This run uses the ASAP7 PDK with modified .lib files. The gates' delay, capacitance and power values were changed, so the results differ from those of the original ASAP7. The other PDK files (.lef, .gds, wire RC) are unchanged.

**src/rtl/sign_extend_pkg.sv**
```systemverilog
// Shared definitions for the immediate-extension unit and the control unit
// that drives ext_mode.
package sign_extend_pkg;

  // Default widths of the instruction immediate and the datapath word.
  localparam int IMM_W_DEF = 16;
  localparam int OUT_W_DEF = 32;

  // ext_mode encodings. EXT_RSVD decodes exactly like EXT_SIGN.
  localparam logic [1:0] EXT_SIGN = 2'b00;
  localparam logic [1:0] EXT_ZERO = 2'b01;
  localparam logic [1:0] EXT_LUI  = 2'b10;
  localparam logic [1:0] EXT_RSVD = 2'b11;

endpackage : sign_extend_pkg

```
**src/rtl/sign_extend_imm_ext_core.sv**
```systemverilog
// Purely combinational mode mux: widens the immediate by sign-extension,
// zero-extension or LUI placement in the upper bits.
module sign_extend_imm_ext_core
  import sign_extend_pkg::*;
#(
  parameter int IMM_W = IMM_W_DEF,
  parameter int OUT_W = OUT_W_DEF
) (
  input  logic [IMM_W-1:0] instr,
  input  logic [1:0]       ext_mode,
  output logic [OUT_W-1:0] ext_imm
);

  localparam int PAD_W = OUT_W - IMM_W;

  // Select the extension form; unknown/reserved encodings fall back to sign-extend.
  always_comb begin
    ext_imm = {{PAD_W{instr[IMM_W-1]}}, instr};
    case (ext_mode)
      EXT_ZERO: ext_imm = {{PAD_W{1'b0}}, instr};
      EXT_LUI:  ext_imm = {instr, {PAD_W{1'b0}}};
      default:  ext_imm = {{PAD_W{instr[IMM_W-1]}}, instr};
    endcase
  end

endmodule : sign_extend_imm_ext_core

```
**src/rtl/sign_extend.sv**
```systemverilog
// Immediate-extension unit of the single-cycle datapath. signimm and
// branch_off are combinational; signimm_q/q_valid are a capture register for
// pipelined or debug consumers and are the only clocked state.
module sign_extend
  import sign_extend_pkg::*;
#(
  parameter int IMM_W = IMM_W_DEF,
  parameter int OUT_W = OUT_W_DEF
) (
  input  logic             clk,
  input  logic             reset,
  input  logic [IMM_W-1:0] instr,
  input  logic [1:0]       ext_mode,
  input  logic             load,
  output logic [OUT_W-1:0] signimm,
  output logic [OUT_W-1:0] branch_off,
  output logic [OUT_W-1:0] signimm_q,
  output logic             q_valid
);

  logic [OUT_W-1:0] signimm_d;
  logic             valid_d;
  logic             valid_q;

  sign_extend_imm_ext_core #(
    .IMM_W (IMM_W),
    .OUT_W (OUT_W)
  ) u_core (
    .instr    (instr),
    .ext_mode (ext_mode),
    .ext_imm  (signimm)
  );

  // Word-to-byte offset for the branch adder; top two bits are simply dropped.
  assign branch_off = {signimm[OUT_W-3:0], 2'b00};

  // Next-state of the capture register: take the current result on load, else hold.
  always_comb begin
    signimm_d = signimm_q;
    valid_d   = valid_q;
    if (load) begin
      signimm_d = signimm;
      valid_d   = 1'b1;
    end
  end

  // Capture register; reset wins over a simultaneous load.
  always_ff @(posedge clk) begin
    if (reset) begin
      signimm_q <= '0;
      valid_q   <= 1'b0;
    end else begin
      signimm_q <= signimm_d;
      valid_q   <= valid_d;
    end
  end

  assign q_valid = valid_q;

endmodule : sign_extend

```
**config.mk**
```make
export PLATFORM = asap7
export DESIGN_NAME = sign_extend
export DESIGN_NICKNAME = d
export VERILOG_FILES = /design/src/rtl/sign_extend_pkg.sv /design/src/rtl/sign_extend_imm_ext_core.sv /design/src/rtl/sign_extend.sv
export SDC_FILE = /design/constraint.sdc
export NUM_CORES = 1
export LEC_CHECK = 0
export BUFFER_PORTS_ARGS = -buffer_cell BUFx2_ASAP7_75t_R
export CORE_MARGIN = 1
export CORE_UTILIZATION = 44
export CORNER = TC
export CTS_CLUSTER_SIZE = 8
export DETAILED_ROUTE_END_ITERATION = 7
export HOLD_SLACK_MARGIN = 10.0
export PLACE_DENSITY = 0.78
export SYNTH_ARGS = -nofsm -noshare
export SYNTH_HDL_FRONTEND = slang
export SYNTH_SLANG_ARGS = --single-unit
export TC_NLDM_LIB_FILES = /design/modified/asap7sc7p5t_AO_RVT_TT_nldm_211120.lib /design/modified/asap7sc7p5t_INVBUF_RVT_TT_nldm_220122.lib /design/modified/asap7sc7p5t_OA_RVT_TT_nldm_211120.lib /design/modified/asap7sc7p5t_SIMPLE_RVT_TT_nldm_211120.lib /design/modified/asap7sc7p5t_SEQ_RVT_TT_nldm_220123.lib
```
**constraint.sdc**
```tcl
# times in ps, capacitances in fF
create_clock -name clk -period 190 [get_ports clk]
set_input_delay 38 -clock clk [delete_from_list [all_inputs] [get_ports clk]]
set_output_delay 38 -clock clk [all_outputs]
set_load 2 [all_outputs]
```
**asap7_excerpts/config.mk**
```make
# Excerpt of asap7/config.mk
# A value set with ?= is a default, which the design's own settings replace.
export DONT_USE_CELLS          = *x1p*_ASAP7* *xp*_ASAP7*
export DONT_USE_CELLS          += SDF* ICG*
export IO_PLACER_H             ?= M4
export IO_PLACER_V             ?= M5
export PLACE_DENSITY ?= 0.60
export MIN_ROUTING_LAYER       ?= M2
export MIN_CLK_ROUTING_LAYER   ?= M4
export MAX_ROUTING_LAYER       ?= M7
```
**asap7_excerpts/tech.lef**
```lef
# Excerpt of asap7/lef/asap7_tech_1x_201209.lef
LAYER M1
  TYPE ROUTING ;
  DIRECTION VERTICAL ;
  PITCH 0.036 ;
  WIDTH 0.018 ;
END M1
LAYER M2
  TYPE ROUTING ;
  DIRECTION HORIZONTAL ;
  WIDTH 0.018 ;
  PITCH 0.045 0.036 ;
END M2
LAYER M3
  TYPE ROUTING ;
  DIRECTION VERTICAL ;
  PITCH 0.036 ;
  WIDTH 0.018 ;
END M3
LAYER M4
  TYPE ROUTING ;
  DIRECTION HORIZONTAL ;
  PITCH 0.048 ;
  WIDTH 0.024 ;
END M4
LAYER M5
  TYPE ROUTING ;
  DIRECTION VERTICAL ;
  PITCH 0.048 ;
  WIDTH 0.024 ;
END M5
LAYER M6
  TYPE ROUTING ;
  DIRECTION HORIZONTAL ;
  PITCH 0.064 ;
  WIDTH 0.032 ;
END M6
LAYER M7
  TYPE ROUTING ;
  DIRECTION VERTICAL ;
  PITCH 0.064 ;
  WIDTH 0.032 ;
  TYPE ROUTING ;
  DIRECTION VERTICAL ;
END M7
# Excerpt of asap7/lef/asap7sc7p5t_28_R_1x_220121a.lef
SITE asap7sc7p5t
  CLASS CORE ;
  SIZE 0.054 BY 0.270 ;
END asap7sc7p5t
```
**asap7_excerpts/setRC.tcl**
```tcl
# Excerpt of asap7/setRC.tcl
# kohm/um and fF/um, for estimates until the routed wires are extracted.
set_layer_rc -layer M2 -resistance 4.62311E-02 -capacitance 1.84542E-01
set_layer_rc -layer M3 -resistance 3.63251E-02 -capacitance 1.53955E-01
set_layer_rc -layer M4 -resistance 2.03083E-02 -capacitance 1.89434E-01
set_layer_rc -layer M5 -resistance 1.93005E-02 -capacitance 1.71593E-01
set_layer_rc -layer M6 -resistance 1.18619E-02 -capacitance 1.76146E-01
set_layer_rc -layer M7 -resistance 1.25311E-02 -capacitance 1.47030E-01
set_wire_rc -signal -resistance 3.23151E-02 -capacitance 1.73323E-01
set_wire_rc -clock -resistance 5.13971E-02 -capacitance 1.44549E-01
```
**asap7_excerpts/modified/cells.lib**
```liberty
/* Modified .lib (not the original ASAP7 values) */
/* An excerpt, not the whole library; the values are the modified ones that the flow read. Cells:
   for some kinds of gate, the type with the most instances after synthesis of the first run. It
   also covers part of the worst setup path after layout of the first run. Delay tables are given
   for some arcs of that path, cut to the rows and columns near its slews and loads. Of an arc's
   conditions, only those that set its delay on the path are kept. The other tables are samples, cut
   to their first index points. Units and nominal conditions, the same in each file, are given once.
   Everything else is left out. */
/* /design/modified/asap7sc7p5t_INVBUF_RVT_TT_nldm_220122.lib (modified) */
library (asap7sc7p5t_INVBUF_RVT_TT_nldm_211120) {
  delay_model : table_lookup;
  capacitive_load_unit (1,ff);
  leakage_power_unit : "1pW";
  time_unit : "1ps";
  voltage_unit : "1V";
  nom_voltage : 0.7;
  lu_table_template (delay_template_7x7_x1) {
    variable_1 : input_net_transition;
    variable_2 : total_output_net_capacitance;
  }
  power_lut_template (power_template_7x7_x1) {
    variable_1 : input_transition_time;
    variable_2 : total_output_net_capacitance;
  }
  cell (BUFx2_ASAP7_75t_R) {
    area : 0.0729;
    leakage_power () {
      value : 237.381;
    }
    pin (Y) {
      direction : output;
      function : "A";
      max_capacitance : 92.16;
      timing () {
        related_pin : "A";
        timing_sense : positive_unate;
        timing_type : combinational;
        cell_fall (delay_template_7x7_x1) {
          index_1 ("5, 10, 20, 40");
          index_2 ("1.44, 2.88");
          values ( \
            "15.1446, 17.6445", \
            "16.5265, 19.0443", \
            "19.5441, 21.9917", \
            "24.8225, 27.4057" \
          );
        }
      }
      internal_power () {
        related_pin : "A";
        rise_power (power_template_7x7_x1) {
          index_1 ("5, 10");
          index_2 ("1.44, 2.88");
          values ( \
            "0.281545, 0.295008", \
            "0.27564, 0.287986" \
          );
        }
      }
    }
    pin (A) {
      direction : input;
      capacitance : 0.560993;
    }
  }
  cell (INVx1_ASAP7_75t_R) {
    area : 0.04374;
    leakage_power () {
      value : 42.9734;
    }
    pin (Y) {
      direction : output;
      function : "!A";
      max_capacitance : 46.08;
      timing () {
        related_pin : "A";
        timing_sense : negative_unate;
        timing_type : combinational;
        cell_rise (delay_template_7x7_x1) {
          index_1 ("5, 10");
          index_2 ("0.72, 1.44");
          values ( \
            "4.21336, 6.00316", \
            "5.30661, 7.0857" \
          );
        }
      }
    }
    pin (A) {
      direction : input;
      capacitance : 0.582732;
    }
  }
}
/* /design/modified/asap7sc7p5t_OA_RVT_TT_nldm_211120.lib (modified) */
library (asap7sc7p5t_OA_RVT_TT_nldm_211120) {
  lu_table_template (delay_template_7x7_x1) {
    variable_1 : input_net_transition;
    variable_2 : total_output_net_capacitance;
  }
  power_lut_template (power_template_7x7_x1) {
    variable_1 : input_transition_time;
    variable_2 : total_output_net_capacitance;
  }
  cell (OA21x2_ASAP7_75t_R) {
    area : 0.10206;
    leakage_power () {
      value : 172.487;
    }
    pin (Y) {
      direction : output;
      function : "(A1 * B) + (A2 * B)";
      max_capacitance : 92.16;
      timing () {
        related_pin : "A1";
        timing_sense : positive_unate;
        timing_type : combinational;
        cell_rise (delay_template_7x7_x1) {
          index_1 ("5, 10");
          index_2 ("1.44, 2.88, 5.76");
          values ( \
            "18.9314, 22.2414, 27.9865", \
            "20.2964, 23.6042, 29.3422" \
          );
        }
      }
      internal_power () {
        related_pin : "B";
        when : "(!A1 * A2)";
        rise_power (power_template_7x7_x1) {
          index_1 ("5, 10, 20");
          index_2 ("1.44, 2.88");
          values ( \
            "0.276328, 0.289681", \
            "0.270437, 0.283387", \
            "0.263779, 0.269775" \
          );
        }
      }
    }
    pin (A1) {
      direction : input;
      capacitance : 0.477028;
    }
    pin (A2) {
      direction : input;
      capacitance : 0.503006;
    }
    pin (B) {
      direction : input;
      capacitance : 0.492482;
    }
  }
}
/* /design/modified/asap7sc7p5t_SIMPLE_RVT_TT_nldm_211120.lib (modified) */
library (asap7sc7p5t_SIMPLE_RVT_TT_nldm_211120) {
  lu_table_template (delay_template_7x7_x1) {
    variable_1 : input_net_transition;
    variable_2 : total_output_net_capacitance;
  }
  cell (AND2x2_ASAP7_75t_R) {
    area : 0.08748;
    leakage_power () {
      value : 148.288;
    }
    pin (Y) {
      direction : output;
      function : "(A * B)";
      max_capacitance : 92.16;
    }
    pin (A) {
      direction : input;
      capacitance : 0.507492;
    }
    pin (B) {
      direction : input;
      capacitance : 0.552638;
    }
  }
  cell (AND2x6_ASAP7_75t_R) {
    area : 0.17496;
    pin (Y) {
      direction : output;
      function : "(A * B)";
      max_capacitance : 368.64;
      timing () {
        related_pin : "B";
        timing_sense : positive_unate;
        timing_type : combinational;
        cell_fall (delay_template_7x7_x1) {
          index_1 ("20, 40, 80");
          index_2 ("5.76, 11.52");
          values ( \
            "21.641, 24.7434", \
            "26.8212, 29.9502", \
            "34.7886, 38.1121" \
          );
        }
      }
    }
    pin (A) {
      direction : input;
      capacitance : 1.07422;
    }
    pin (B) {
      direction : input;
      capacitance : 1.03542;
    }
  }
  cell (NAND2x2_ASAP7_75t_R) {
    area : 0.1458;
    leakage_power () {
      value : 253.635;
    }
    pin (Y) {
      direction : output;
      function : "(!A) + (!B)";
      max_capacitance : 92.16;
      timing () {
        related_pin : "A";
        timing_sense : negative_unate;
        timing_type : combinational;
        cell_rise (delay_template_7x7_x1) {
          index_1 ("5, 10");
          index_2 ("1.44, 2.88, 5.76");
          values ( \
            "10.8234, 14.0113, 20.0125", \
            "12.6016, 15.746, 21.9345" \
          );
        }
      }
    }
    pin (A) {
      direction : input;
      capacitance : 2.03737;
    }
    pin (B) {
      direction : input;
      capacitance : 2.16189;
    }
  }
  cell (NOR2x1_ASAP7_75t_R) {
    area : 0.08748;
    leakage_power () {
      value : 74.6771;
    }
    pin (Y) {
      direction : output;
      function : "(!A * !B)";
      max_capacitance : 46.08;
      timing () {
        related_pin : "A";
        timing_sense : negative_unate;
        timing_type : combinational;
        cell_rise (delay_template_7x7_x1) {
          index_1 ("5, 10");
          index_2 ("0.72, 1.44, 2.88");
          values ( \
            "7.69181, 10.017, 14.5977", \
            "8.93795, 11.2815, 15.886" \
          );
        }
      }
    }
    pin (A) {
      direction : input;
      capacitance : 0.700952;
    }
    pin (B) {
      direction : input;
      capacitance : 0.712026;
    }
  }
  cell (OR2x2_ASAP7_75t_R) {
    area : 0.08748;
    leakage_power () {
      value : 157.695;
    }
    pin (Y) {
      direction : output;
      function : "(A) + (B)";
      max_capacitance : 92.16;
      timing () {
        related_pin : "B";
        timing_sense : positive_unate;
        timing_type : combinational;
        cell_fall (delay_template_7x7_x1) {
          index_1 ("5, 10, 20");
          index_2 ("1.44, 2.88, 5.76");
          values ( \
            "23.8772, 27.4891, 33.4441", \
            "25.3036, 28.8986, 34.8777", \
            "28.6878, 32.2834, 38.2676" \
          );
        }
      }
    }
    pin (A) {
      direction : input;
      capacitance : 0.390172;
    }
    pin (B) {
      direction : input;
      capacitance : 0.400988;
    }
  }
  cell (TIELOx1_ASAP7_75t_R) {
    area : 0.04374;
    leakage_power () {
      value : 1.52314;
    }
    pin (L) {
      direction : output;
      function : "0";
    }
  }
  cell (XNOR2x1_ASAP7_75t_R) {
    area : 0.17496;
    leakage_power () {
      value : 369.433;
    }
    pin (Y) {
      direction : output;
      function : "(A * B) + (!A * !B)";
      max_capacitance : 46.08;
      timing () {
        related_pin : "A";
        timing_sense : positive_unate;
        timing_type : combinational;
        when : "B";
        cell_fall (delay_template_7x7_x1) {
          index_1 ("5, 10, 20");
          index_2 ("2.88, 5.76, 11.52");
          values ( \
            "20.9354, 27.924, 41.9725", \
            "22.4704, 29.5402, 43.5363", \
            "25.3622, 32.4603, 46.5481" \
          );
        }
      }
    }
    pin (A) {
      direction : input;
      capacitance : 1.23084;
    }
    pin (B) {
      direction : input;
      capacitance : 1.22824;
    }
  }
}
/* /design/modified/asap7sc7p5t_SEQ_RVT_TT_nldm_220123.lib (modified) */
library (asap7sc7p5t_SEQ_RVT_TT_nldm_220123) {
  lu_table_template (delay_template_7x7) {
    variable_1 : input_net_transition;
    variable_2 : total_output_net_capacitance;
  }
  power_lut_template (passive_power_template_7x1) {
    variable_1 : input_transition_time;
  }
  cell (DFFHQNx1_ASAP7_75t_R) {
    area : 0.2916;
    leakage_power () {
      value : 225.142;
    }
    pin (QN) {
      direction : output;
      function : "IQN";
      max_capacitance : 46.08;
      timing () {
        related_pin : "CLK";
        timing_sense : non_unate;
        timing_type : rising_edge;
        cell_rise (delay_template_7x7) {
          index_1 ("5, 10");
          index_2 ("0.72, 1.44, 2.88");
          values ( \
            "44.5413, 49.1706, 56.7102", \
            "46.1807, 50.8152, 58.3564" \
          );
        }
      }
    }
    pin (CLK) {
      direction : input;
      capacitance : 0.484231;
      internal_power () {
        when : "(!D * !QN)";
        fall_power (passive_power_template_7x1) {
          index_1 ("5, 10");
          values ( \
            "0.797633, 0.792863" \
          );
        }
      }
    }
    pin (D) {
      direction : input;
      capacitance : 0.569998;
    }
    ff (IQN,IQNN) {
      clocked_on : "CLK";
      next_state : "!D";
    }
  }
}
```
(results with the modified .lib)
======== Word-level counts from Yosys, hierarchy flattened ========
Index checks and enable logic that the tools add are counted.
cells by class
  equal/unequal tests ..................... 2
  mux-type cells .......................... 1
operator list
  cell                                                                    count
  32-bit case mux with 2 select lines                                     1
  2-bit by 1-bit equality test with 1-bit output (second input constant)  1
  2-bit equality test (second input constant)                             1
word-level totals
  flip-flop bits (word level) ............. 33
  input port bits ......................... 21
  output and inout bits ................... 97
  logic and storage cells ................. 5

======== Logic depth before layout (Yosys ltp) ========
Gate-level depths: netlist of the first run.
  depth after elaboration ................. 2
  depth in mapped cells ................... 7
  gate-level depth less buffers ........... 3

======== Modules after synthesis ========
From an unflattened synthesis of the first run, not the netlist that was laid out.
unflattened totals
  cells, all modules ...................... 280
  area, all modules ....................... 30.443 um^2
modules (own cells, without submodules)
  module                    times used  cells an instance  area each (um^2)  sequential area each (um^2)
  sign_extend               1           207                23.707            9.623
  sign_extend_imm_ext_core  1           73                 6.736             0.000

======== Worst setup path after synthesis of the first run ========
No wires, ideal clock.
  path kind ............................... in2out
  start ................................... input port ext_mode[1]
  end ..................................... output port signimm[27]
  arrival time ............................ 157.7 ps
  data required time ...................... 152.0 ps
  slack ................................... -5.7 ps
  cell stages on the path ................. 7
  buffers on the path ..................... 4
  path through ............................ BUFx6f > XNOR2x1 > AND2x4 > BUFx6f > OR2x2 > BUFx3 > BUFx2
between the ends
  longest elaborated chain between the ends .. 2
  elaborated cells on any way between the ends .. 3
  those cells by class .................... eq/ne: 2; mux: 1
RTL lines
  what                                                                                          RTL line                        text
  start: declaration                                                                            sign_extend.sv:13               input logic [1:0] ext_mode,
  2-bit equality test / 2-bit by 1-bit equality test with 1-bit output (equally long branches)  sign_extend_imm_ext_core.sv:19  case (ext_mode)
  32-bit case mux with 2 select lines *                                                         sign_extend_imm_ext_core.sv:19
  end: declaration                                                                              sign_extend.sv:15               output logic [OUT_W-1:0] signimm,
Mark *: on every way between the ends. The rest lies on a longest branch, timed or not.

======== Final worst setup path of the first run ========
  start ................................... input port ext_mode[1]
  end ..................................... output port branch_off[31]
between the ends
  longest elaborated chain between the ends .. 2
  elaborated cells on any way between the ends .. 3
  those cells by class .................... eq/ne: 2; mux: 1
RTL lines
  what                                                                                          RTL line                        text
  2-bit equality test / 2-bit by 1-bit equality test with 1-bit output (equally long branches)  sign_extend_imm_ext_core.sv:19
  32-bit case mux with 2 select lines *                                                         sign_extend_imm_ext_core.sv:19
  end: declaration                                                                              sign_extend.sv:16               output logic [OUT_W-1:0] branch_off,
Marked as above.

======== Cells and area after synthesis of the first run, for the excerpt's cell types ========
instances and area
  cell                           count  area (um^2)
  BUFx2                          45     3.280
  INVx1                          36     1.575
  DFFHQNx1                       33     9.623
  OA21x2                         33     3.368
  AND2x2                         16     1.400
  NOR2x1                         16     1.400
  OR2x2                          15     1.312
  XNOR2x1                        1      0.175
  NAND2x2                        1      0.146
  TIELOx1                        1      0.044
  types not in the excerpt (10)  71     9.667
  all cells                      268    31.989

======== Worst setup path after layout of the first run, arc by arc ========
Extracted parasitics: loads include the wires, and delays are computed at the effective capacitance, not at the whole load.
start of the path
  path kind ............................... in2out
  input arrival ........................... 38.0 ps
arc by arc
  cell     timing arc  edges         input wire delay (ps)  slew at the input (ps)  output load (fF)  arc delay (ps)
  BUFx2    A -> Y      fall -> fall  0.0                    0.1                     2.71              15.8
  XNOR2x1  A -> Y      fall -> fall  0.3                    11.6                    4.01              25.6
  AND2x6   B -> Y      fall -> fall  0.4                    27.4                    7.27              23.9
  OR2x2    B -> Y      fall -> fall  1.7                    12.9                    1.43              26.2
  BUFx2    A -> Y      fall -> fall  0.2                    11.7                    2.40              18.6
at the end point
  arrival time ............................ 151.0 ps
  data required time ...................... 152.0 ps
  slack ................................... 1.0 ps

(results with the modified .lib)
==> results of run 1 <==
==> registers in the layout, indices dropped and copies added (netlist names) <==
| signal | cells |
|---|---|
| signimm_q | 32 |
| q_valid | 1 |
==> critical path, delay by kind of cell <==
| family | cells | cell delay, ps |
|---|---|---|
| simple gates | 2 | 50 |
| buf+inv | 2 | 34 |
| xor+xnor | 1 | 26 |
==> worst min path at each step <==
stage                     cells after the start                    endpoint            startpoint  slack [ps]
after floorplan                               2  signimm_q[30]$_SDFFE_PP0P_             instr[14]          58
after CTS                                     3  signimm_q[20]$_SDFFE_PP0P_              instr[4]          26
after global routing                          3  signimm_q[20]$_SDFFE_PP0P_              instr[4]          23
after detailed placement                      2        q_valid$_SDFFE_PP0P_  q_valid$_SDFFE_PP0P_          59
final                                         3  signimm_q[20]$_SDFFE_PP0P_              instr[4]          25
after global placement                        2        q_valid$_SDFFE_PP0P_  q_valid$_SDFFE_PP0P_          58
==> cells in the final DEF (no fill, tap or decap) <==
cell        n
DFFHQNx1   33
TIELOx1     2
BUFx3      27
NAND2x1     1
OA31x2     15
NOR2x1     16
OA21x2     33
AND2x2     16
NAND2x2     1
BUFx6f      5
AND3x1     15
INVx1      35
BUFx16f     1
BUFx2     120
AND2x6      2
INVx2       2
OA211x2    17
XNOR2x1     1
AND2x4      1
OR2x2      15
==> metal layers <==
metal  share of wire (%)  vias up  global-route usage (%)
M4                    13       55                    4.63
M6                     0        0                       0
M1                     -      987                       -
M5                   5.0        0                    2.64
M7                     0        -                       0
M2                    37     1269                    17.2
M3                    45      184                    15.2
==> kinds of logic (layout without fill, tap and decap cells) <==
kind of cell,after synthesis,count (layout)
AO/OA/AOI/OAI,65,65
other,1,2
AND/OR/NAND/NOR,65,67
buffers and inverters,103,190
flip-flops,33,33
XOR/XNOR,1,1
==> timing repair <==
item,4_1_cts,5_1_grt
endpoints found under the setup margin,24,28
gates cloned,0,2
pin swaps,3,4
hold endpoints to repair,0,0
setup buffers,0,6
resized for setup,2,3
==> Yosys cell counts, drive strengths merged <==
cell type  number  area (um2)
DFFHQN         33        9.62
OR2            15        1.31
OA211          17        1.98
OA31           15        3.28
NAND2           2       0.233
BUF            66        6.08
NOR2           16        1.40
AND2           17        1.55
TIELO           1      0.0437
XNOR2           1       0.175
AND3           15        1.31
INV            37        1.63
OA21           33        3.37
==> layout make-up <==
type,count,area [um2],share of cell area (%)
multi-input combinational,133,15.0,37.1
tie,2,0.0875,0.217
inverter,37,1.65,4.09
timing repair buffer,145,11.3,28.1
clock buffer,8,0.831,2.06
sequential,33,9.62,23.9
tap,62,1.81,4.49
==> per-stage QoR <==
stage / std cells / worst slack [ps] / utilization (%)
global route: 420 / -1.63 / 56.8
detailed placement: 404 / -2.27 / 54.3
global placement: 404 / -1.19 / 54.3
finish: 420 / 0.995 / 56.8
floorplan: 269 / -1.45 / -
CTS: 412 / 0.672 / 55.5
==> report_power, final <==
group | internal (mW) | switching (mW)
Combinational | 0.153 | 0.0934
Sequential | 0.304 | 0.00521
Clock | 0.118 | 0.0731
Total | 0.575 | 0.172
==> impl_metrics.tcl, run 1 <==
set metrics [dict create \
    routedWlPerCell_um 1.85 \
    finalCriticalPeriod_ps 189 \
    drt_iter0_markers 59 \
    drv_cap 0 \
    wl_m4_um 103 \
    startpoint "ext_mode[1]" \
    slew-limit-headroom_pct 74.7 \
    finalSetupViolCount 0 \
    dpl_cell_area_um2 38.5 \
    synthSimpleGateAreaFrac_pct 18.1 \
    crit_chain "BUFx2 > XNOR2x1 > AND2x6 > OR2x2 > BUFx2" \
    grt_usage_pct 8.07 \
    p_leak_nw 47.0 \
    finalPower_mw 0.746 \
    crit_top_cell "BUFx2" \
    fin_worst_skew_ps 0 \
    num-nets-final 378 \
    cts_inserted_buffers 5 \
    synth_comb_area_leader "compound AO/OA/AOI/OAI gates" \
    min_path_type "input pin to flip-flop" \
    dr.pass1.iters 4 \
    syn_to_final_growth_pct 25.9 \
    portBuffers 115 \
    hold_ws_ps 25.2 \
    root_buffer "BUFx2" \
    syn_inst 268 \
    die-area_um2 111 \
    ir_drop_v 0.00643 \
    cts_tree "built" \
    die_y_um 10.5 \
    grt_start_max_net_pins 27 \
    crit_path_start_kind "input pin" \
    die_w_um 10.5 \
    postCtsHoldBufs 0 \
    synth.distinct_cells 20 \
    regToRegSetupSlack_ps 81 \
    max_slew.worst_pin.slew_ps 80.9 \
    grt_pass1_wl_um 1140 \
    r2r_start "signimm_q[17]$_SDFFE_PP0P_" \
    htree_levels 2 \
    dr_total_vias 2495 \
    gp_congestion 0.552 \
    max_freq_mhz 5290 \
    synth_compound_area_share_pct 27.0 \
    viasPerCell 5.94 \
    drc 0 \
    critical_path.max_stage_delay_ps 26 \
    wirelength_um 775 \
    slew_viol_final 0 \
    num_rows 31 \
    setup_tns_ps 0 \
    path_max_fanout 9 \
    num_antenna_cells 0 \
    coreArea_um2 71.0 \
    overflow 0 \
    clk_latency_ps 42 \
    layout-drive-gt1-share_pct 71.2 \
    cp.required_ps 152 \
    cts_max_path_buffers 2 \
    ant_nets 0 \
    synth-adder-area-share_pct 0 \
    status "finished clean" \
    drt-m2-wl_um 284 \
    start_util_pct 45.1 \
    reg2regPathDepth 3 \
    wl_m3_um 347 \
    cp_slowest_cell "OR2x2" \
    ios 118 \
    critical_path_arrival_ps 151 \
    powerDensity_nw_per_um2 18500 \
    synth-xor-area-share_pct 0.547 \
    ys_warn_count 1 \
    seq_area_frac_synth_pct 30.1 \
    timing.rr.end "signimm_q[17]$_SDFFE_PP0P_" \
    fin_crit_sh_pct 99.5 \
    crit_type "input pin to primary output" \
    grt_pass1_vias 2407 \
    hold_violations 0 \
    ys_seq_elements 33 \
    worstSetupEndpoint "branch_off[31]" \
    cts.sinks 33 \
    fill_cells 431 \
    synth.avg_cell_area_um2 0.119 \
    dp_hpwl_um 597 \
    clk_pin_slew_ps 28 \
    netlist_area_um2 32.0 \
    end_kind "primary output" \
    final_design_area_no_fill_um2 40.3 \
]
Power figures use the tool's default switching activity.
==> run 2, diff against run 1 <==
--- a/config.mk
+++ b/config.mk
@@ -6,10 +6,10 @@
 export NUM_CORES = 1
 export LEC_CHECK = 0
 export BUFFER_PORTS_ARGS = -buffer_cell BUFx2_ASAP7_75t_R
-export CORE_MARGIN = 1
+export CORE_ASPECT_RATIO = 1.75
 export CORE_UTILIZATION = 44
 export CORNER = TC
-export CTS_CLUSTER_SIZE = 8
+export CTS_CLUSTER_SIZE = 30
 export DETAILED_ROUTE_END_ITERATION = 7
 export HOLD_SLACK_MARGIN = 10.0
 export PLACE_DENSITY = 0.78
(results with the modified .lib)
==> run 2 against run 1 <==
  * Combinational power down 2%
  * Clock skew unchanged
  * Sequential cell count unchanged
  * Clock power up 27%
  * Register-to-register slack about the same
  * Critical path depth unchanged
  * Final cell count up 3.8%
  * Critical endpoint is now branch_off[26]
  * Cell area up 1.2%
  * Hold slack better by 0.95 ps
  * Via count down 1.8%
  * Die area up 1.2%
  * Critical path type unchanged
  * Maximum frequency up 2.6%
==> impl_metrics.tcl, run 2 (synthesis gave the netlist of run 1 again) <==
set metrics [dict create \
    routedWlPerCell_um 1.77 \
    overflow 0 \
    cts_max_path_buffers 2 \
    grt_pass1_vias 2475 \
    pre_cts_ws_ps -4.04 \
    drv_cap 0 \
    htree_levels 2 \
    die_w_um 8.45 \
    slew_viol_final 0 \
    regToRegSetupSlack_ps 82 \
    ir_drop_v 0.00582 \
    grt_pass1_wl_um 1140 \
    timing.rr.end "signimm_q[25]$_SDFFE_PP0P_" \
    ios 118 \
    die-area_um2 112 \
    rsz0062_at_grt "false" \
    start_util_pct 45.4 \
    layout_common_cells "111 x BUFx2, 35 x INVx1, 33 x OA21x2, 33 x DFFHQNx1, 24 x BUFx3" \
    ant_nets 0 \
    powerDensity_nw_per_um2 19500 \
    clk_latency_ps 44 \
    holdPathStages 3 \
    grt_start_max_net_pins 25 \
    hold_violations 0 \
    num_rows 41 \
    min_path_type "input pin to flip-flop" \
    viasPerCell 5.62 \
    p_leak_nw 46.8 \
    cts.sinks 33 \
    cts_tree "built" \
    fin_worst_skew_ps 0 \
    fill_cells 416 \
    postCtsHoldBufs 0 \
    drc 0 \
    cts_inserted_buffers 5 \
    fin_crit_sh_pct 96.9 \
    dp_hpwl_um 618 \
    status "finished clean" \
    dr_total_vias 2450 \
    utilization_pct 57.8 \
    critical_path_arrival_ps 146 \
    num-nets-final 374 \
    regMostFlops "signimm_q" \
    end_kind "primary output" \
    max_slew.worst_pin.slew_ps 85.7 \
    root_buffer "BUFx4" \
    hold_start "instr[14]" \
    crit_path_start_kind "input pin" \
    path_max_fanout 6 \
    finalCriticalPeriod_ps 184 \
    final_common_cell "BUFx2" \
    r2r_start "signimm_q[25]$_SDFFE_PP0P_" \
    syn_to_final_growth_pct 27.5 \
    clk_pin_slew_ps 18 \
    gp_congestion 0.530 \
    cp.required_ps 152 \
    finalSetupViolCount 0 \
    slew-limit-headroom_pct 73.2 \
    setup_tns_ps 0 \
    drt_iter0_markers 29 \
    portBuffers 115 \
    hold-path-endpoint "signimm_q[30]$_SDFFE_PP0P_" \
    layout-drive-gt1-share_pct 70.9 \
    reg2regPathDepth 3 \
    die_y_um 13.3 \
    fin_ws_ps 5.84 \
    largest_register_ffs 32 \
    wirelength_um 770 \
    num_antenna_cells 0 \
    dr.pass1.iters 3 \
    coreArea_um2 70.5 \
    grt_usage_pct 8.21 \
    hold_ws_ps 26.1 \
    max_freq_mhz 5430 \
    crit_type "input pin to primary output" \
]
[run 2: per-layer routing]
| metal | routed length, um | track usage (%) |
|---|---|---|
| M2 | 252 | 14.7 |
| M3 | 386 | 17.4 |
| M4 | 97 | 5.14 |
| M5 | 33 | 2.95 |
| M6 | 0 | 0 |
| M7 | 0 | 0 |
[run 2: how the worst max path moves through the flow]
stage               cells past startpoint             end  slack (ps)   startpoint
global route                            5     signimm[25]           1  ext_mode[1]
detailed placement                      6     signimm[25]          -4  ext_mode[0]
global placement                        6  branch_off[20]          -3  ext_mode[0]
floorplan                               7     signimm[27]          -1  ext_mode[1]
finish                                  5  branch_off[26]           6  ext_mode[1]
CTS                                     5  branch_off[26]        0.04  ext_mode[0]
[run 2: timing repair]
action / in CTS / in global routing
endpoints found under the setup margin: 60 / 28
setup buffers: 2 / 2
gates resized for setup: 2 / 5
cloned: 0 / 2
pin swaps: 1 / 4
[run 2: worst max-delay path, cell delays in order]
cell and delay [ps]:
BUFx3 14, XNOR2x1 26, AND2x6 24, OR2x2 25, BUFx2 18
[run 2: report_power, final]
group          internal (mW)  total, mW  switching (mW)
registers              0.306      0.311         0.00526
clock network          0.170      0.243          0.0731
logic                  0.150      0.242          0.0923
[run 2: stage by stage]
step	area [um2]	std cells	total power, mW
after detailed placement	38.9	422	0.556
after global placement	38.9	422	0.554
after floorplan	33.2	269	0.536
after CTS	40.2	432	0.793
after global routing	40.8	436	0.813
final	40.8	436	0.797
[run 2: layout make-up]
cell class                 instances  area (um2)  area share, %
tie                                2      0.0875          0.215
multi-input combinational        133        14.9           36.6
sequential                        33        9.62           23.6
clock buffer                       8        1.06           2.61
inverter                          37        1.65           4.04
timing repair buffer             141        11.0           27.1
tap                               82        2.39           5.86
==> run 3, diff against run 2 <==
--- a/config.mk
+++ b/config.mk
@@ -6,13 +6,15 @@
 export NUM_CORES = 1
 export LEC_CHECK = 0
 export BUFFER_PORTS_ARGS = -buffer_cell BUFx2_ASAP7_75t_R
-export CORE_ASPECT_RATIO = 1.75
-export CORE_UTILIZATION = 44
+export CORE_ASPECT_RATIO = 1.5
+export CORE_UTILIZATION = 45
 export CORNER = TC
+export CTS_BUF_LIST = BUFx4_ASAP7_75t_R BUFx8_ASAP7_75t_R
 export CTS_CLUSTER_SIZE = 30
 export DETAILED_ROUTE_END_ITERATION = 7
 export HOLD_SLACK_MARGIN = 10.0
-export PLACE_DENSITY = 0.78
+export PLACE_DENSITY = 0.79
+export SLEW_MARGIN = 20
 export SYNTH_ARGS = -nofsm -noshare
 export SYNTH_HDL_FRONTEND = slang
 export SYNTH_SLANG_ARGS = --single-unit
(results with the modified .lib)
==> run 3 against run 2 <==
  * Clock skew unchanged
  * Critical path depth did not move
  * Cell area shrank 2.5%
  * Critical path type unchanged
  * First-iteration DRC count up 52%
  * Sequential power about the same
  * Die area shrank 2.4%
  * Hold slack improved by 2.1 ps
  * Sequential cell count unchanged
  * Count of clock-buffer cells in the layout unchanged
==> impl_metrics.tcl, run 3 (synthesis gave the netlist of run 1 again) <==
set metrics [dict create \
    status "finished clean" \
    cts_tree "built" \
    die_w_um 8.88 \
    num_rows 37 \
    reg2regPathDepth 3 \
    stdcell_count 424 \
    min_path_type "input pin to flip-flop" \
    max_slew.worst_pin.slew_ps 75.9 \
    cts.sinks 33 \
    coreArea_um2 68.5 \
    overflow 0 \
    holdPathStages 3 \
    slew-limit-headroom_pct 76.3 \
    timing.rr.end "signimm_q[28]$_SDFFE_PP0P_" \
    drc 0 \
    cp.required_ps 152 \
    crit_type "input pin to primary output" \
    hold_violations 0 \
    dp_hpwl_um 591 \
    cts_max_path_buffers 2 \
    worstSetupEndpoint "signimm[29]" \
    finalPower_mw 0.737 \
    num-nets-final 370 \
    end_kind "primary output" \
    regMostFlops "signimm_q" \
    startpoint "ext_mode[0]" \
    postCtsHoldBufs 0 \
    clk_pin_slew_ps 16 \
    largest_register_ffs 32 \
    critical_path_arrival_ps 149 \
    gp_congestion 0.535 \
    slew_viol_final 0 \
    crit_path_start_kind "input pin" \
    die_y_um 12.3 \
    wirelength_um 730 \
    layout_common_cells "113 x BUFx2, 35 x INVx1, 33 x OA21x2, 33 x DFFHQNx1, 22 x BUFx3" \
    syn_to_final_growth_pct 24.3 \
    grt_usage_pct 8.04 \
    die-area_um2 110 \
    dr.pass1.iters 3 \
    grt_pass1_wl_um 1110 \
    p_leak_nw 44.9 \
    routedWlPerCell_um 1.72 \
    drt-m2-wl_um 230 \
    ir_drop_v 0.00534 \
    rsz0062_at_grt "true" \
    root_buffer "BUFx4" \
    htree_levels 2 \
    viasPerCell 5.72 \
    final_common_cell "BUFx2" \
    dp_cells 414 \
    finalSetupViolCount 0 \
    ant_nets 0 \
    clk_latency_ps 44 \
    path_max_fanout 12 \
    fin_worst_skew_ps 0 \
    ios 118 \
    finalCriticalPeriod_ps 187 \
    fin_crit_sh_pct 98.2 \
    grt_pass1_vias 2390 \
    max_freq_mhz 5360 \
    portBuffers 115 \
    fill_cells 408 \
    r2r_start "signimm_q[28]$_SDFFE_PP0P_" \
    num_antenna_cells 0 \
    powerDensity_nw_per_um2 18500 \
    cts_inserted_buffers 5 \
    regToRegSetupSlack_ps 84 \
    layout-drive-gt1-share_pct 70.6 \
    drv_cap 0 \
    wl_m3_um 353 \
    wl_m4_um 99 \
    setup_tns_ps 0 \
    start_util_pct 46.7 \
    dr_total_vias 2427 \
    utilization_pct 58.1 \
    drt_iter0_markers 44 \
    grt_start_max_net_pins 30 \
]
[run 3: cell types whose count changed in the layout (fill, tap and decap cells not counted), sizes merged]
cell | previous run | this run
BUF | 149 | 146
AND2 | 19 | 18
[run 3: how the worst min path moves through the flow]
stage | endpoint | from
floorplan | signimm_q[30]$_SDFFE_PP0P_ | instr[14]
global placement | q_valid$_SDFFE_PP0P_ | q_valid$_SDFFE_PP0P_
detailed placement | q_valid$_SDFFE_PP0P_ | q_valid$_SDFFE_PP0P_
CTS | signimm_q[25]$_SDFFE_PP0P_ | instr[9]
global route | signimm_q[25]$_SDFFE_PP0P_ | instr[9]
finish | signimm_q[25]$_SDFFE_PP0P_ | instr[9]
[run 3: per-layer routing]
layer,part of all wire (%),up-vias,track usage (%)
M1,-,970,-
M2,32,1226,14.2
M3,48,175,16.6
M4,14,56,5.10
M5,6.3,0,3.53
M6,0,0,0
M7,0,-,0
[run 3: where the power goes]
group	internal [mW]	leakage, nW	total [mW]	switching, mW
sequential	0.306	7.29	0.312	0.00517
clock	0.122	1.66	0.190	0.0677
combinational	0.145	36.0	0.236	0.0910
[run 3: timing repair]
item	CTS	global route
gates cloned	0	1
setup buffers	1	0
setup endpoints to repair	47	30
pin swaps	0	4
gates resized for setup	2	3
[run 3: through the flow]
step | cell area (um2) | hold WS (ps) | setup slack (ps)
after global placement | 38.5 | 58.0 | -2.04
after global routing | 39.8 | 27.4 | -0.194
after CTS | 39.5 | 27.9 | 0.671
final | 39.8 | 28.2 | 3.39
after detailed placement | 38.5 | 58.1 | -2.11
after floorplan | 33.2 | 58.0 | -1.45
[run 3: final cells by class]
class	count	area, um2	area share, %
inverters	37	1.65	4.14
well taps	74	2.16	5.43
clock buffers	8	0.816	2.05
repair buffers	138	10.6	26.6
tie cells	2	0.0875	0.220
flip-flops and latches	33	9.62	24.2
multi-input cells	132	14.8	37.3
[run 3: worst max-delay path, cell delays in order]
cell	delay, ps
BUFx2	17
XNOR2x1	23
AND2x4	22
OR2x2	28
BUFx2	18
